### src/rtl/packet_arbiter_if.sv
// packet_arbiter_if
//   Bundles the per-source beat streams feeding packet_arbiter and the single
//   merged stream it drives towards payload_aligner.
//
//   src_valid       per-port beat valid
//   src_packet      per-port data, port i at [i*DATA_WIDTH +: DATA_WIDTH]
//   src_sop         per-port start of packet
//   src_eop         per-port end of packet
//   src_byte_enable per-port byte enables, port i at [i*BE_WIDTH +: BE_WIDTH]
//   src_ready       per-port accept (beat moves when src_valid & src_ready)
//   dst_valid       merged beat valid
//   dst_packet      merged data
//   dst_sop         merged start of packet
//   dst_eop         merged end of packet
//   dst_byte_enable merged byte enables
//   dst_grant       port that sourced the current merged beat
//   err_count       saturating protocol-error count
//
//   slave  : the arbiter side
//   master : the source / sink side (testbench or surrounding logic)
interface packet_arbiter_if #(
  parameter int NUM_PORTS  = 4,
  parameter int DATA_WIDTH = 64,
  parameter int BE_WIDTH   = 8
);
  localparam int PW = (NUM_PORTS > 1) ? $clog2(NUM_PORTS) : 1;

  logic [NUM_PORTS-1:0]            src_valid;
  logic [NUM_PORTS*DATA_WIDTH-1:0] src_packet;
  logic [NUM_PORTS-1:0]            src_sop;
  logic [NUM_PORTS-1:0]            src_eop;
  logic [NUM_PORTS*BE_WIDTH-1:0]   src_byte_enable;
  logic [NUM_PORTS-1:0]            src_ready;

  logic                            dst_valid;
  logic [DATA_WIDTH-1:0]           dst_packet;
  logic                            dst_sop;
  logic                            dst_eop;
  logic [BE_WIDTH-1:0]             dst_byte_enable;
  logic [PW-1:0]                   dst_grant;
  logic [15:0]                     err_count;

  modport slave (
    input  src_valid, src_packet, src_sop, src_eop, src_byte_enable,
    output src_ready,
    output dst_valid, dst_packet, dst_sop, dst_eop, dst_byte_enable,
    output dst_grant, err_count
  );

  modport master (
    output src_valid, src_packet, src_sop, src_eop, src_byte_enable,
    input  src_ready,
    input  dst_valid, dst_packet, dst_sop, dst_eop, dst_byte_enable,
    input  dst_grant, err_count
  );
endinterface

### src/rtl/packet_arbiter.sv
// packet_arbiter
//   Packet-granular round-robin arbiter merging NUM_PORTS beat streams onto
//   one stream. The downstream consumer has no backpressure, so every beat
//   accepted here appears on the output exactly one cycle later.
//
//   clk    clock, all logic on the rising edge
//   rst_b  synchronous reset, active-low; also forces every ready low
//   bus    packet_arbiter_if.slave (source streams in, merged stream out)
//
//   state  | meaning
//   IDLE   | no owner; pick next sop at/after ptr, swallow orphan beats
//   LOCKED | owner holds the output until its eop beat is accepted
module packet_arbiter #(
  parameter int NUM_PORTS  = 4,
  parameter int DATA_WIDTH = 64,
  parameter int BE_WIDTH   = 8
) (
  input  logic            clk,
  input  logic            rst_b,
  packet_arbiter_if.slave bus
);
  localparam int PW = (NUM_PORTS > 1) ? $clog2(NUM_PORTS) : 1;

  localparam logic [0:0] ST_IDLE   = 1'b0;
  localparam logic [0:0] ST_LOCKED = 1'b1;

  logic [0:0]            state;
  logic [PW-1:0]         ptr;
  logic [PW-1:0]         owner;

  logic [NUM_PORTS-1:0]  cand;
  logic [NUM_PORTS-1:0]  orphan;
  logic                  found;
  logic [PW-1:0]         winner;

  logic [NUM_PORTS-1:0]  ready;
  logic                  fwd;
  logic [PW-1:0]         sel;
  logic                  err_hit;

  logic [DATA_WIDTH-1:0] sel_packet;
  logic [BE_WIDTH-1:0]   sel_be;
  logic                  sel_sop;
  logic                  sel_eop;

  logic                  out_valid;
  logic [DATA_WIDTH-1:0] out_packet;
  logic                  out_sop;
  logic                  out_eop;
  logic [BE_WIDTH-1:0]   out_be;
  logic [PW-1:0]         out_grant;
  logic [15:0]           err_count;

  assign cand   = bus.src_valid & bus.src_sop;
  assign orphan = bus.src_valid & ~bus.src_sop;

  // First sop candidate at or after ptr, wrapping around the port list.
  always_comb begin
    int idx;
    idx    = 0;
    found  = 1'b0;
    winner = '0;
    for (int k = 0; k < NUM_PORTS; k++) begin
      idx = (int'(ptr) + k) % NUM_PORTS;
      if (!found && cand[idx[PW-1:0]]) begin
        found  = 1'b1;
        winner = idx[PW-1:0];
      end
    end
  end

  // In IDLE the winner and every orphan are accepted in the same cycle;
  // orphans are dropped, so at most one beat is forwarded per cycle.
  always_comb begin
    ready   = '0;
    fwd     = 1'b0;
    sel     = owner;
    err_hit = 1'b0;
    if (rst_b) begin
      if (state == ST_IDLE) begin
        ready   = orphan;
        err_hit = |orphan;
        if (found) begin
          ready[winner] = 1'b1;
          fwd           = 1'b1;
          sel           = winner;
        end
      end else begin
        ready[owner] = 1'b1;
        if (bus.src_valid[owner]) begin
          fwd     = 1'b1;
          err_hit = bus.src_sop[owner];
        end
      end
    end
  end

  assign sel_packet = bus.src_packet[int'(sel)*DATA_WIDTH +: DATA_WIDTH];
  assign sel_be     = bus.src_byte_enable[int'(sel)*BE_WIDTH +: BE_WIDTH];
  assign sel_sop    = bus.src_sop[sel];
  assign sel_eop    = bus.src_eop[sel];

  always_ff @(posedge clk) begin
    if (!rst_b) begin
      state      <= ST_IDLE;
      ptr        <= '0;
      owner      <= '0;
      out_valid  <= 1'b0;
      out_packet <= '0;
      out_sop    <= 1'b0;
      out_eop    <= 1'b0;
      out_be     <= '0;
      out_grant  <= '0;
      err_count  <= '0;
    end else begin
      out_valid <= fwd;
      out_sop   <= fwd & sel_sop;
      out_eop   <= fwd & sel_eop;
      if (fwd) begin
        out_packet <= sel_packet;
        out_be     <= sel_be;
        out_grant  <= sel;
      end

      if (err_hit && (err_count != 16'hFFFF)) begin
        err_count <= err_count + 16'd1;
      end

      case (state)
        ST_IDLE: begin
          if (found) begin
            ptr   <= (winner == PW'(NUM_PORTS - 1)) ? '0 : winner + 1'b1;
            owner <= winner;
            if (!sel_eop) begin
              state <= ST_LOCKED;
            end
          end
        end
        ST_LOCKED: begin
          if (fwd && sel_eop) begin
            state <= ST_IDLE;
          end
        end
        default: state <= ST_IDLE;
      endcase
    end
  end

  assign bus.src_ready       = ready;
  assign bus.dst_valid       = out_valid;
  assign bus.dst_packet      = out_packet;
  assign bus.dst_sop         = out_sop;
  assign bus.dst_eop         = out_eop;
  assign bus.dst_byte_enable = out_be;
  assign bus.dst_grant       = out_grant;
  assign bus.err_count       = err_count;
endmodule

### src/flat_wrapper.sv
// flat-port wrapper written by rule: the top's interface ports become plain ports
module packet_arbiter_flat 
#(
  parameter int NUM_PORTS  = 4,
  parameter int DATA_WIDTH = 64,
  parameter int BE_WIDTH   = 8
)
  (clk, rst_b, bus_src_valid, bus_src_packet, bus_src_sop, bus_src_eop, bus_src_byte_enable, bus_src_ready, bus_dst_valid, bus_dst_packet, bus_dst_sop, bus_dst_eop, bus_dst_byte_enable, bus_dst_grant, bus_err_count);
  packet_arbiter_if #(.NUM_PORTS(NUM_PORTS), .DATA_WIDTH(DATA_WIDTH), .BE_WIDTH(BE_WIDTH)) bus_i ();
  input  logic clk;
  input  logic rst_b;
  input wire logic [$bits(bus_i.src_valid)-1:0] bus_src_valid;
  input wire logic [$bits(bus_i.src_packet)-1:0] bus_src_packet;
  input wire logic [$bits(bus_i.src_sop)-1:0] bus_src_sop;
  input wire logic [$bits(bus_i.src_eop)-1:0] bus_src_eop;
  input wire logic [$bits(bus_i.src_byte_enable)-1:0] bus_src_byte_enable;
  output wire logic [$bits(bus_i.src_ready)-1:0] bus_src_ready;
  output wire logic [$bits(bus_i.dst_valid)-1:0] bus_dst_valid;
  output wire logic [$bits(bus_i.dst_packet)-1:0] bus_dst_packet;
  output wire logic [$bits(bus_i.dst_sop)-1:0] bus_dst_sop;
  output wire logic [$bits(bus_i.dst_eop)-1:0] bus_dst_eop;
  output wire logic [$bits(bus_i.dst_byte_enable)-1:0] bus_dst_byte_enable;
  output wire logic [$bits(bus_i.dst_grant)-1:0] bus_dst_grant;
  output wire logic [$bits(bus_i.err_count)-1:0] bus_err_count;
  assign bus_i.src_valid = bus_src_valid;
  assign bus_i.src_packet = bus_src_packet;
  assign bus_i.src_sop = bus_src_sop;
  assign bus_i.src_eop = bus_src_eop;
  assign bus_i.src_byte_enable = bus_src_byte_enable;
  assign bus_src_ready = bus_i.src_ready;
  assign bus_dst_valid = bus_i.dst_valid;
  assign bus_dst_packet = bus_i.dst_packet;
  assign bus_dst_sop = bus_i.dst_sop;
  assign bus_dst_eop = bus_i.dst_eop;
  assign bus_dst_byte_enable = bus_i.dst_byte_enable;
  assign bus_dst_grant = bus_i.dst_grant;
  assign bus_err_count = bus_i.err_count;
  packet_arbiter #(.NUM_PORTS(NUM_PORTS), .DATA_WIDTH(DATA_WIDTH), .BE_WIDTH(BE_WIDTH)) u_core (.clk(clk), .rst_b(rst_b), .bus(bus_i));
endmodule
### config.mk
export PLATFORM = asap7
export DESIGN_NAME = packet_arbiter_flat
export DESIGN_NICKNAME = d
export VERILOG_FILES = /design/src/rtl/packet_arbiter_if.sv /design/src/rtl/packet_arbiter.sv /design/src/flat_wrapper.sv
export SDC_FILE = /design/constraint.sdc
export NUM_CORES = 1
export LEC_CHECK = 0
export BUFFER_PORTS_ARGS = -buffer_cell BUFx2_ASAP7_75t_R
export CAP_MARGIN = 20
export CELL_PAD_IN_SITES_DETAIL_PLACEMENT = 1
export CELL_PAD_IN_SITES_GLOBAL_PLACEMENT = 2
export CORE_MARGIN = 1.2
export CORE_UTILIZATION = 27
export CORNER = TC
export DETAILED_ROUTE_END_ITERATION = 8
export PLACE_DENSITY_LB_ADDON = 0.1
export SLEW_MARGIN = 20
export SYNTH_ARGS = -nofsm -noshare
export SYNTH_HDL_FRONTEND = slang
export SYNTH_SLANG_ARGS = --single-unit
### constraint.sdc
# times in ps, capacitances in fF
create_clock -name clk -period 420 [get_ports clk]
set_input_delay 42 -clock clk [delete_from_list [all_inputs] [get_ports clk]]
set_output_delay 42 -clock clk [all_outputs]
set_load 3 [all_outputs]
==> impl_metrics.py, run 1 <==
metrics = {
    "status": {
        "status": "complete, but fails checks",
        "failed_checks": "negative setup slack",
    },
    "clocking": {
        "cts_made_buffers": 9,
        "clock-root-buffer": "BUFx4",
        "path_clk_slew_ps": 32,
        "cts.sinks": 98,
        "cts_tree": "done",
        "htree_levels": 3,
        "hold_buffers": 0,
        "cts.path.max_buffers": 2,
        "clock_latency_ps": 70,
    },
    "yosys": {
        "async_flop_share": 0,
        "syn_area_um2": 96.9,
        "syn_avg_cell_area_um2": 0.116,
        "synthCells": 835,
        "synth_top_area_share": 0.295,
        "post-synth-top-count-cell": "AND3x1",
        "ys_types": 36,
        "yosysWarnings": 1,
        "synth_top_cells_by_count": "AND3x1, AO21x1, INVx1, DFFHQNx1, BUFx2",
        "syn-num-nets": 1137,
        "ys_ff_latch": 98,
        "yosys.area.top_type": "DFFHQNx1",
        "synth.area.top_cells": "DFFHQNx1, AND3x1, AO21x1",
        "synth_ff_type": "DFFHQNx1",
        "ys_seq_area_frac": 0.295,
    },
    "timing": {
        "tns_ps": -0.677,
        "skew_ps": 5.38,
        "worst_pin_slew_ps": 258,
        "hold_viol": 0,
        "finalSetupViolations": 1,
        "hold_slack_ps": 11.3,
        "finalCritPeriodShare": 1.00,
        "maxSlewViolCount": 0,
        "fin_crit_ps": 421,
        "fmax_ghz": 2.38,
        "setup_ws_ps": -0.677,
        "rsz0062_at_grt": "false",
        "relSlewSlack": 0.192,
    },
    "placed_design": {
        "pre_cts_ws_ps": 22.5,
        "port_buffers": 398,
        "gp_congestion": 0.554,
        "dp_hpwl_mm": 2.85,
        "placed_area_um2": 126,
    },
    "die": {
        "dieWidth_um": 21.3,
        "rows": 69,
        "initial_core_util": 0.275,
        "core_area_um2": 352,
        "die-area_um2": 455,
        "io-pin-count": 399,
        "die_h_um": 21.3,
    },
    "routing": {
        "detail_route.wl_per_cell_um": 2.88,
        "wl_m2_mm": 1.51,
        "antenna_left": 0,
        "drt_pass1_iterations": 4,
        "dr_wl_m3_mm": 1.45,
        "wl_m4_um": 417,
        "drc_errors": 0,
        "vias_per_cell": 7.30,
        "drtIter0Drc": 241,
        "vias": 9665,
        "routed_wirelength_mm": 3.81,
    },
    "finish": {
        "area_growth_pct": 31.8,
        "final_nets": 1483,
        "fin_area_um2": 128,
        "fin_util": 0.363,
        "fill_cells": 2318,
        "antenna_cells": 0,
        "drive_above_1_share": 0.487,
    },
    "flow_run": {
        "cap_violations": 0,
    },
    "grt": {
        "grt_pass1_vias": 9269,
        "overflow": 0,
        "grt_max_degree": 148,
        "grt_first_pass_wirelength_mm": 5.48,
        "grtUsageTotal": 0.0974,
    },
    "worst_hold_path": {
        "min_path_cells": 3,
        "hold_class": "in -> reg",
    },
    "worst_setup_path": {
        "critPathLaunchType": "flop",
        "r2r.worst_path.cells": 8,
        "r2r_slack_ps": -0.7,
        "cp-end-kind": "flop",
        "criticalPathCategory": "reg -> reg",
        "worstPathRequired_ps": 488,
        "crit_arrival_ps": 489,
        "critPathMaxFanout": 115,
    },
    "power_and_ir_drop": {
        "power_leakage_nw": 111,
        "power.density_mw_per_mm2": 10100,
        "ir_drop_uv": 2150,
    },
}
-- final cells by class --
class	instances	area [um^2]	area share
clock buffers	12	1.68	0.0131
flip-flops and latches	98	28.6	0.224
well taps	138	4.02	0.0315
repair buffers	415	31.3	0.245
clock inverters	4	0.350	0.00274
multi-input cells	549	57.0	0.446
inverters	108	4.77	0.0373
-- power breakdown --
part | internal, mW | total (mW) | switching [mW]
combinational | 0.342 | 0.691 | 0.349
sequential | 0.388 | 0.411 | 0.0236
clock | 0.0817 | 0.186 | 0.104
total | 0.811 | 1.29 | 0.477
-- path summary, 6_finish.rpt --
kind | start | end
worst max-delay path | u_core.ptr[0]$_SDFFE_PN0P_ | u_core.bus.dst_packet[24]$_SDFFE_PN0P_
worst max register to register | u_core.ptr[0]$_SDFFE_PN0P_ | u_core.bus.dst_packet[24]$_SDFFE_PN0P_
worst min register to register | u_core.bus.err_count[15]$_SDFFE_PN0P_ | u_core.bus.err_count[15]$_SDFFE_PN0P_
worst min-delay path | bus_src_packet[69] | u_core.bus.dst_packet[5]$_SDFFE_PN0P_
-- cells in the final DEF, fill, tap and decap left out, types with 3 or more instances in the layout --
master	instances
AO31x2	3
BUFx4	9
AND3x1	165
AOI211x1	3
BUFx2	398
AND2x2	36
AO222x2	58
DFFHQNx1	97
NOR2x1	5
OA211x2	8
OR3x1	10
INVx2	3
OR2x2	6
INVx1	105
OA21x2	19
XNOR2x2	5
AO32x1	6
AO21x1	157
OAI21x1	7
OR5x1	3
NAND2x1	20
BUFx3	8
AO22x1	12
BUFx6f	8
AOI21x1	4
OR4x1	6
-- flip-flops by register name, summed over array words and instances, names as in the netlist --
signal,flops
u_core.bus.dst_sop,1
u_core.bus.dst_byte_enable,8
u_core.ptr,2
u_core.bus.dst_valid,1
u_core.state,1
u_core.bus.dst_grant,2
u_core.bus.err_count,16
u_core.owner,2
u_core.bus.dst_packet,64
u_core.bus.dst_eop,1
-- timing repair --
action | in CTS | in global routing
setup buffers | 0 | 0
endpoints found under the setup margin | 0 | 2
resized for setup | 0 | 1
-- through the flow --
stage,power [mW],std cells
floorplan,0.952,835
global placement,1.12,1308
detailed placement,1.12,1308
CTS,1.30,1324
global route,1.34,1324
finish,1.29,1324
-- routing by layer --
layer | vias up | GRT usage | part of all wire
M1 | 3727 | - | -
M2 | 5046 | 0.213 | 0.40
M3 | 628 | 0.158 | 0.38
M4 | 264 | 0.0449 | 0.11
M5 | 0 | 0.0702 | 0.11
M6 | 0 | 0 | 0
M7 | - | 0 | 0
-- critical path, stage by stage, from the launching register on --
cell and delay, ps:
DFFHQNx2 80, AND4x1 29, AO31x2 24, OR4x2 50, BUFx6f 42, AND3x1 42, AO21x1 23, AO222x2 42
AND2x2 21
-- cells by family (layout without fill, tap and decap cells) --
kind of cell / count (synthesis) / after routing / share of synthesized area
buf+inv: 188 / 539 / 0.117
simple gates: 257 / 257 / 0.236
flops: 98 / 98 / 0.295
compound gates: 287 / 287 / 0.344
xor+xnor: 5 / 5 / 0.00828
Power figures use the tool's default switching activity.
==> inputs of run 2 (changes only) <==
- clock period: 420 -> 480 ps (I/O delays scaled with it)
==> impl_metrics.py, run 2 (synthesized netlist as in run 1, its figures left out) <==
metrics = {
    "status": {
        "status": "finished clean",
    },
    "timing": {
        "relSlewSlack": 0.338,
        "rsz0062_at_grt": "false",
        "fin_crit_ps": 452,
        "skew_ps": 4.31,
        "finalSetupViolations": 0,
        "hold_viol": 0,
        "fmax_ghz": 2.21,
        "worst_pin_slew_ps": 212,
        "setup_ws_ps": 28.4,
        "maxSlewViolCount": 0,
        "finalCritPeriodShare": 0.941,
        "tns_ps": 0,
    },
    "grt": {
        "grt_first_pass_wirelength_mm": 5.46,
        "grt_max_degree": 148,
        "grt_pass1_vias": 9271,
        "overflow": 0,
        "grtUsageTotal": 0.0970,
    },
    "worst_setup_path": {
        "critPathLaunchType": "flop",
        "crit_arrival_ps": 519,
        "max_stage_delay_ps": 85,
        "criticalPathCategory": "reg -> reg",
        "cp-end-kind": "flop",
        "critPathMaxFanout": 107,
        "cp_num_buf_inv": 2,
        "critPathMostFrequentCell": "AND2x2",
        "worstPathRequired_ps": 547,
        "slowest_stage": "DFFHQNx1",
        "cp_cell_sequence": "AND2x2 > OAI21x1 > NAND2x1 > BUFx10 > BUFx24 > AND3x1 > AO21x1 > AO222x2 > AND2x2",
        "critPathTopFamily": "simple AND/OR/NAND/NOR gates",
    },
    "clocking": {
        "cts_setup_buffers": 0,
        "path_clk_slew_ps": 31,
        "clock_latency_ps": 69,
        "cts-resized-gates": 0,
        "hold_buffers": 0,
        "htree_levels": 3,
        "cts_made_buffers": 9,
        "cts.sinks": 98,
        "clock-root-buffer": "BUFx4",
        "cts_tree": "done",
        "cts.path.max_buffers": 2,
    },
    "routing": {
        "vias": 9583,
        "drt_pass1_iterations": 4,
        "drc_errors": 0,
        "detail_route.wl_per_cell_um": 2.88,
        "routed_wirelength_mm": 3.79,
        "drtIter0Drc": 308,
        "wl_m4_um": 457,
        "vias_per_cell": 7.27,
        "dr_wl_m3_mm": 1.46,
        "antenna_left": 0,
        "wl_m2_mm": 1.48,
    },
    "finish": {
        "fill_cells": 2292,
        "final_nets": 1478,
        "mostFrequentLayoutCell": "BUFx2",
        "layout_common_cells": "BUFx2, AND3x1, AO21x1",
        "largest_reg_flops": 64,
        "fin_area_um2": 127,
        "antenna_cells": 0,
        "area_growth_pct": 31.2,
        "drive_above_1_share": 0.484,
        "final_cells": 1319,
    },
    "flow_run": {
        "cap_violations": 0,
    },
    "die": {
        "dieWidth_um": 21.3,
        "initial_core_util": 0.275,
        "die_h_um": 21.3,
        "core_area_um2": 352,
        "rows": 69,
        "die-area_um2": 455,
        "io-pin-count": 399,
    },
    "power_and_ir_drop": {
        "ir_drop_uv": 2060,
        "power.density_mw_per_mm2": 8760,
        "power_mw": 1.11,
        "power_leakage_nw": 110,
    },
    "placed_design": {
        "gp_congestion": 0.557,
        "port_buffers": 398,
        "dp_hpwl_mm": 2.81,
        "dpl.cell_count": 1302,
        "placed_area_um2": 125,
        "pre_cts_ws_ps": 72.7,
    },
    "worst_hold_path": {
        "hold_class": "in -> reg",
    },
}
-- run 2: cell types whose count changed in the layout (fill, tap and decap cells not counted), sizes merged --
cell  before  now
INV      112  108
BUF      427  426
-- run 2: worst paths after layout --
path	start	to	slack (ps)	depth (start not counted)
worst max register to register	u_core.state$_SDFF_PN0_	u_core.bus.dst_packet[27]$_SDFFE_PN0P_	28	9
worst min-delay path	bus_src_byte_enable[25]	u_core.bus.dst_byte_enable[1]$_SDFFE_PN0P_	19	3
worst min register to register	u_core.bus.err_count[15]$_SDFFE_PN0P_	u_core.bus.err_count[15]$_SDFFE_PN0P_	59	1
worst max-delay path	u_core.state$_SDFF_PN0_	u_core.bus.dst_packet[27]$_SDFFE_PN0P_	28	9
-- run 2: layer usage --
metal  vias up  track usage
M1        3717            -
M2        4938        0.215
M3         674        0.156
M4         250       0.0483
M5           2       0.0661
M6           2            0
M7           -            0
-- run 2: per-stage QoR --
stage                     hold slack [ps]  utilization
final                                19.3        0.361
after global placement               59.5        0.355
after CTS                            14.5        0.360
after detailed placement             58.9        0.355
after floorplan                      54.6            -
after global routing                 11.5        0.361
-- run 2: where the power goes --
part           internal (mW)  switching (mW)  leakage [nW]
logic                  0.298           0.304          86.2
clock network         0.0667          0.0844          2.23
registers              0.339          0.0219          21.9
-- run 2: tightest hold or removal path, delay by kind of cell --
family	cells	cell delay, ps
AO/OA/AOI/OAI	2	43
buffers and inverters	1	15
-- run 2: area by class of cell --
cell class	count	area, um^2	share of cell area
clock buffers	16	1.82	0.0143
repair buffers	410	30.9	0.243
flip-flops and latches	98	28.6	0.225
multi-input cells	549	57.0	0.448
inverters	108	4.77	0.0375
well taps	138	4.02	0.0317
==> inputs of run 3 (changes only) <==
- CELL_PAD_IN_SITES_GLOBAL_PLACEMENT: 2 -> 1
- CORE_UTILIZATION: 27 -> 34
- MAX_ROUTING_LAYER: not set -> M5
- SKIP_CTS_REPAIR_TIMING: not set -> 1
==> impl_metrics.py, run 3 (synthesized netlist as in run 1, its figures left out) <==
metrics = {
    "status": {
        "status": "complete, but fails checks",
        "failed_checks": "max-slew violations, negative setup slack",
    },
    "clocking": {
        "clock-root-buffer": "BUFx4",
        "cts.sinks": 98,
        "cts_made_buffers": 9,
        "clock_latency_ps": 68,
        "cts_tree": "done",
        "path_clk_slew_ps": 33,
        "htree_levels": 3,
        "cts.path.max_buffers": 2,
    },
    "power_and_ir_drop": {
        "power_leakage_nw": 109,
        "power_mw": 1.11,
        "pwr-share-comb": 0.539,
        "p_int_mw": 0.700,
        "p_sw_mw": 0.410,
        "ir_drop_uv": 2010,
        "power.density_mw_per_mm2": 8800,
        "seqPwrFrac": 0.326,
        "p_clk_frac": 0.135,
        "p_sw_frac": 0.370,
    },
    "timing": {
        "skew_ps": 5.63,
        "hold_viol": 0,
        "maxSlewViolCount": 58,
        "rsz0062_at_grt": "false",
        "setup_ws_ps": -26.0,
        "relSlewSlack": -0.245,
        "finalSetupViolations": 18,
        "fmax_ghz": 1.98,
        "worst_pin_slew_ps": 398,
        "finalCritPeriodShare": 1.05,
        "fin_crit_ps": 506,
    },
    "finish": {
        "largest_reg_flops": 64,
        "drive_above_1_share": 0.483,
        "fin_util": 0.456,
        "final_nets": 1477,
        "layout_common_cells": "BUFx2, AND3x1, AO21x1",
        "mostFrequentLayoutCell": "BUFx2",
        "antenna_cells": 0,
        "area_growth_pct": 30.2,
        "final_cells": 1301,
        "fill_cells": 2053,
        "register_area_um2": 28.6,
        "multi_input_area_um2": 57.0,
    },
    "grt": {
        "grtUsageTotal": 0.143,
        "overflow": 0,
        "grt_pass1_vias": 9171,
        "grt_max_degree": 148,
        "grt_first_pass_wirelength_mm": 5.13,
    },
    "placed_design": {
        "dp_hpwl_mm": 2.64,
        "gp_congestion": 0.612,
        "port_buffers": 398,
        "dpl.cell_count": 1286,
    },
    "routing": {
        "antenna_left": 0,
        "vias": 9711,
        "vias_per_cell": 7.46,
        "detail_route.wl_per_cell_um": 2.73,
        "routed_wirelength_mm": 3.55,
        "drt_pass1_iterations": 4,
        "drc_errors": 0,
        "drtIter0Drc": 313,
    },
    "die": {
        "io-pin-count": 399,
        "rows": 61,
        "core_area_um2": 277,
        "dieWidth_um": 19.3,
        "die-area_um2": 372,
        "die_h_um": 19.3,
        "initial_core_util": 0.350,
    },
    "worst_setup_path": {
        "crit_arrival_ps": 572,
        "criticalPathCategory": "reg -> reg",
        "critPathMaxFanout": 147,
        "worstPathRequired_ps": 546,
        "cp-end-kind": "flop",
        "critPathLaunchType": "flop",
    },
    "flow_run": {
        "cap_violations": 0,
    },
    "worst_hold_path": {
        "hold_class": "in -> reg",
    },
}
==> run 3: cell count changes in the layout (fill, tap and decap cells not counted) <==
cell / previous run / this run
INVx3: 0 / 2
BUFx3: 4 / 5
BUFx4f: 3 / 1
BUFx10: 4 / 2
INVx5: 0 / 1
BUFx2: 400 / 399
BUFx6f: 5 / 4
==> run 3: stage by stage <==
| step | TNS (ps) | hold WS (ps) | worst slack [ps] | instance area, um^2 |
|---|---|---|---|---|
| 2_1_floorplan | 0 | 54.6 | 133 | 96.9 |
| 3_3_place_gp | 0 | 58.1 | 86.9 | 124 |
| 3_5_place_dp | 0 | 57.0 | 80.1 | 124 |
| 4_1_cts | 0 | 17.6 | 67.9 | 126 |
| 5_1_grt | 0 | 14.4 | 30.4 | 126 |
| 6_report | -249 | 18.5 | -26.0 | 126 |
==> run 3: path summary, 6_finish.rpt <==
| kind | from | to | slack (ps) | depth (start not counted) |
|---|---|---|---|---|
| max | u_core.state$_SDFF_PN0_ | u_core.bus.dst_packet[35]$_SDFFE_PN0P_ | -26 | 8 |
| min | bus_src_packet[69] | u_core.bus.dst_packet[5]$_SDFFE_PN0P_ | 19 | 3 |
| max reg2reg | u_core.state$_SDFF_PN0_ | u_core.bus.dst_packet[35]$_SDFFE_PN0P_ | -26 | 8 |
| min reg2reg | u_core.bus.err_count[15]$_SDFFE_PN0P_ | u_core.bus.err_count[15]$_SDFFE_PN0P_ | 56 | 1 |
==> run 3: per-layer routing <==
layer,up-vias,share of wire,routed length (um),GRT usage
M4,247,0.12,437,0.0442
M6,0,0,0,-
M1,3714,-,-,-
M2,5023,0.38,1360,0.249
M3,727,0.40,1410,0.188
M5,0,0.096,342,0.0639
M7,-,0,0,-
==> run 3: layout make-up <==
type	instances	share of cell area
clock buffers	12	0.0123
clock inverters	3	0.00196
inverters	108	0.0378
multi-input cells	549	0.452
flip-flops and latches	98	0.227
well taps	122	0.0282
repair buffers	409	0.241
==> run 3: power groups by stage <==
stage          combinational, mW  sequential (mW)  clock (mW)
6_report                   0.598            0.361       0.150
4_1_cts                    0.598            0.362       0.153
2_1_floorplan              0.466            0.367           0
5_1_grt                    0.625            0.364       0.160
3_3_place_gp               0.595            0.373           0
3_5_place_dp               0.596            0.373           0
==> run 3: worst max-delay path, cell delays in order (launching register included) <==
cell,delay [ps]
DFFHQNx1,86
AND2x2,31
OAI21x1,26
OR4x2,55
BUFx10,37
AND3x1,62
AO21x1,26
AO32x1,33
OA21x2,24
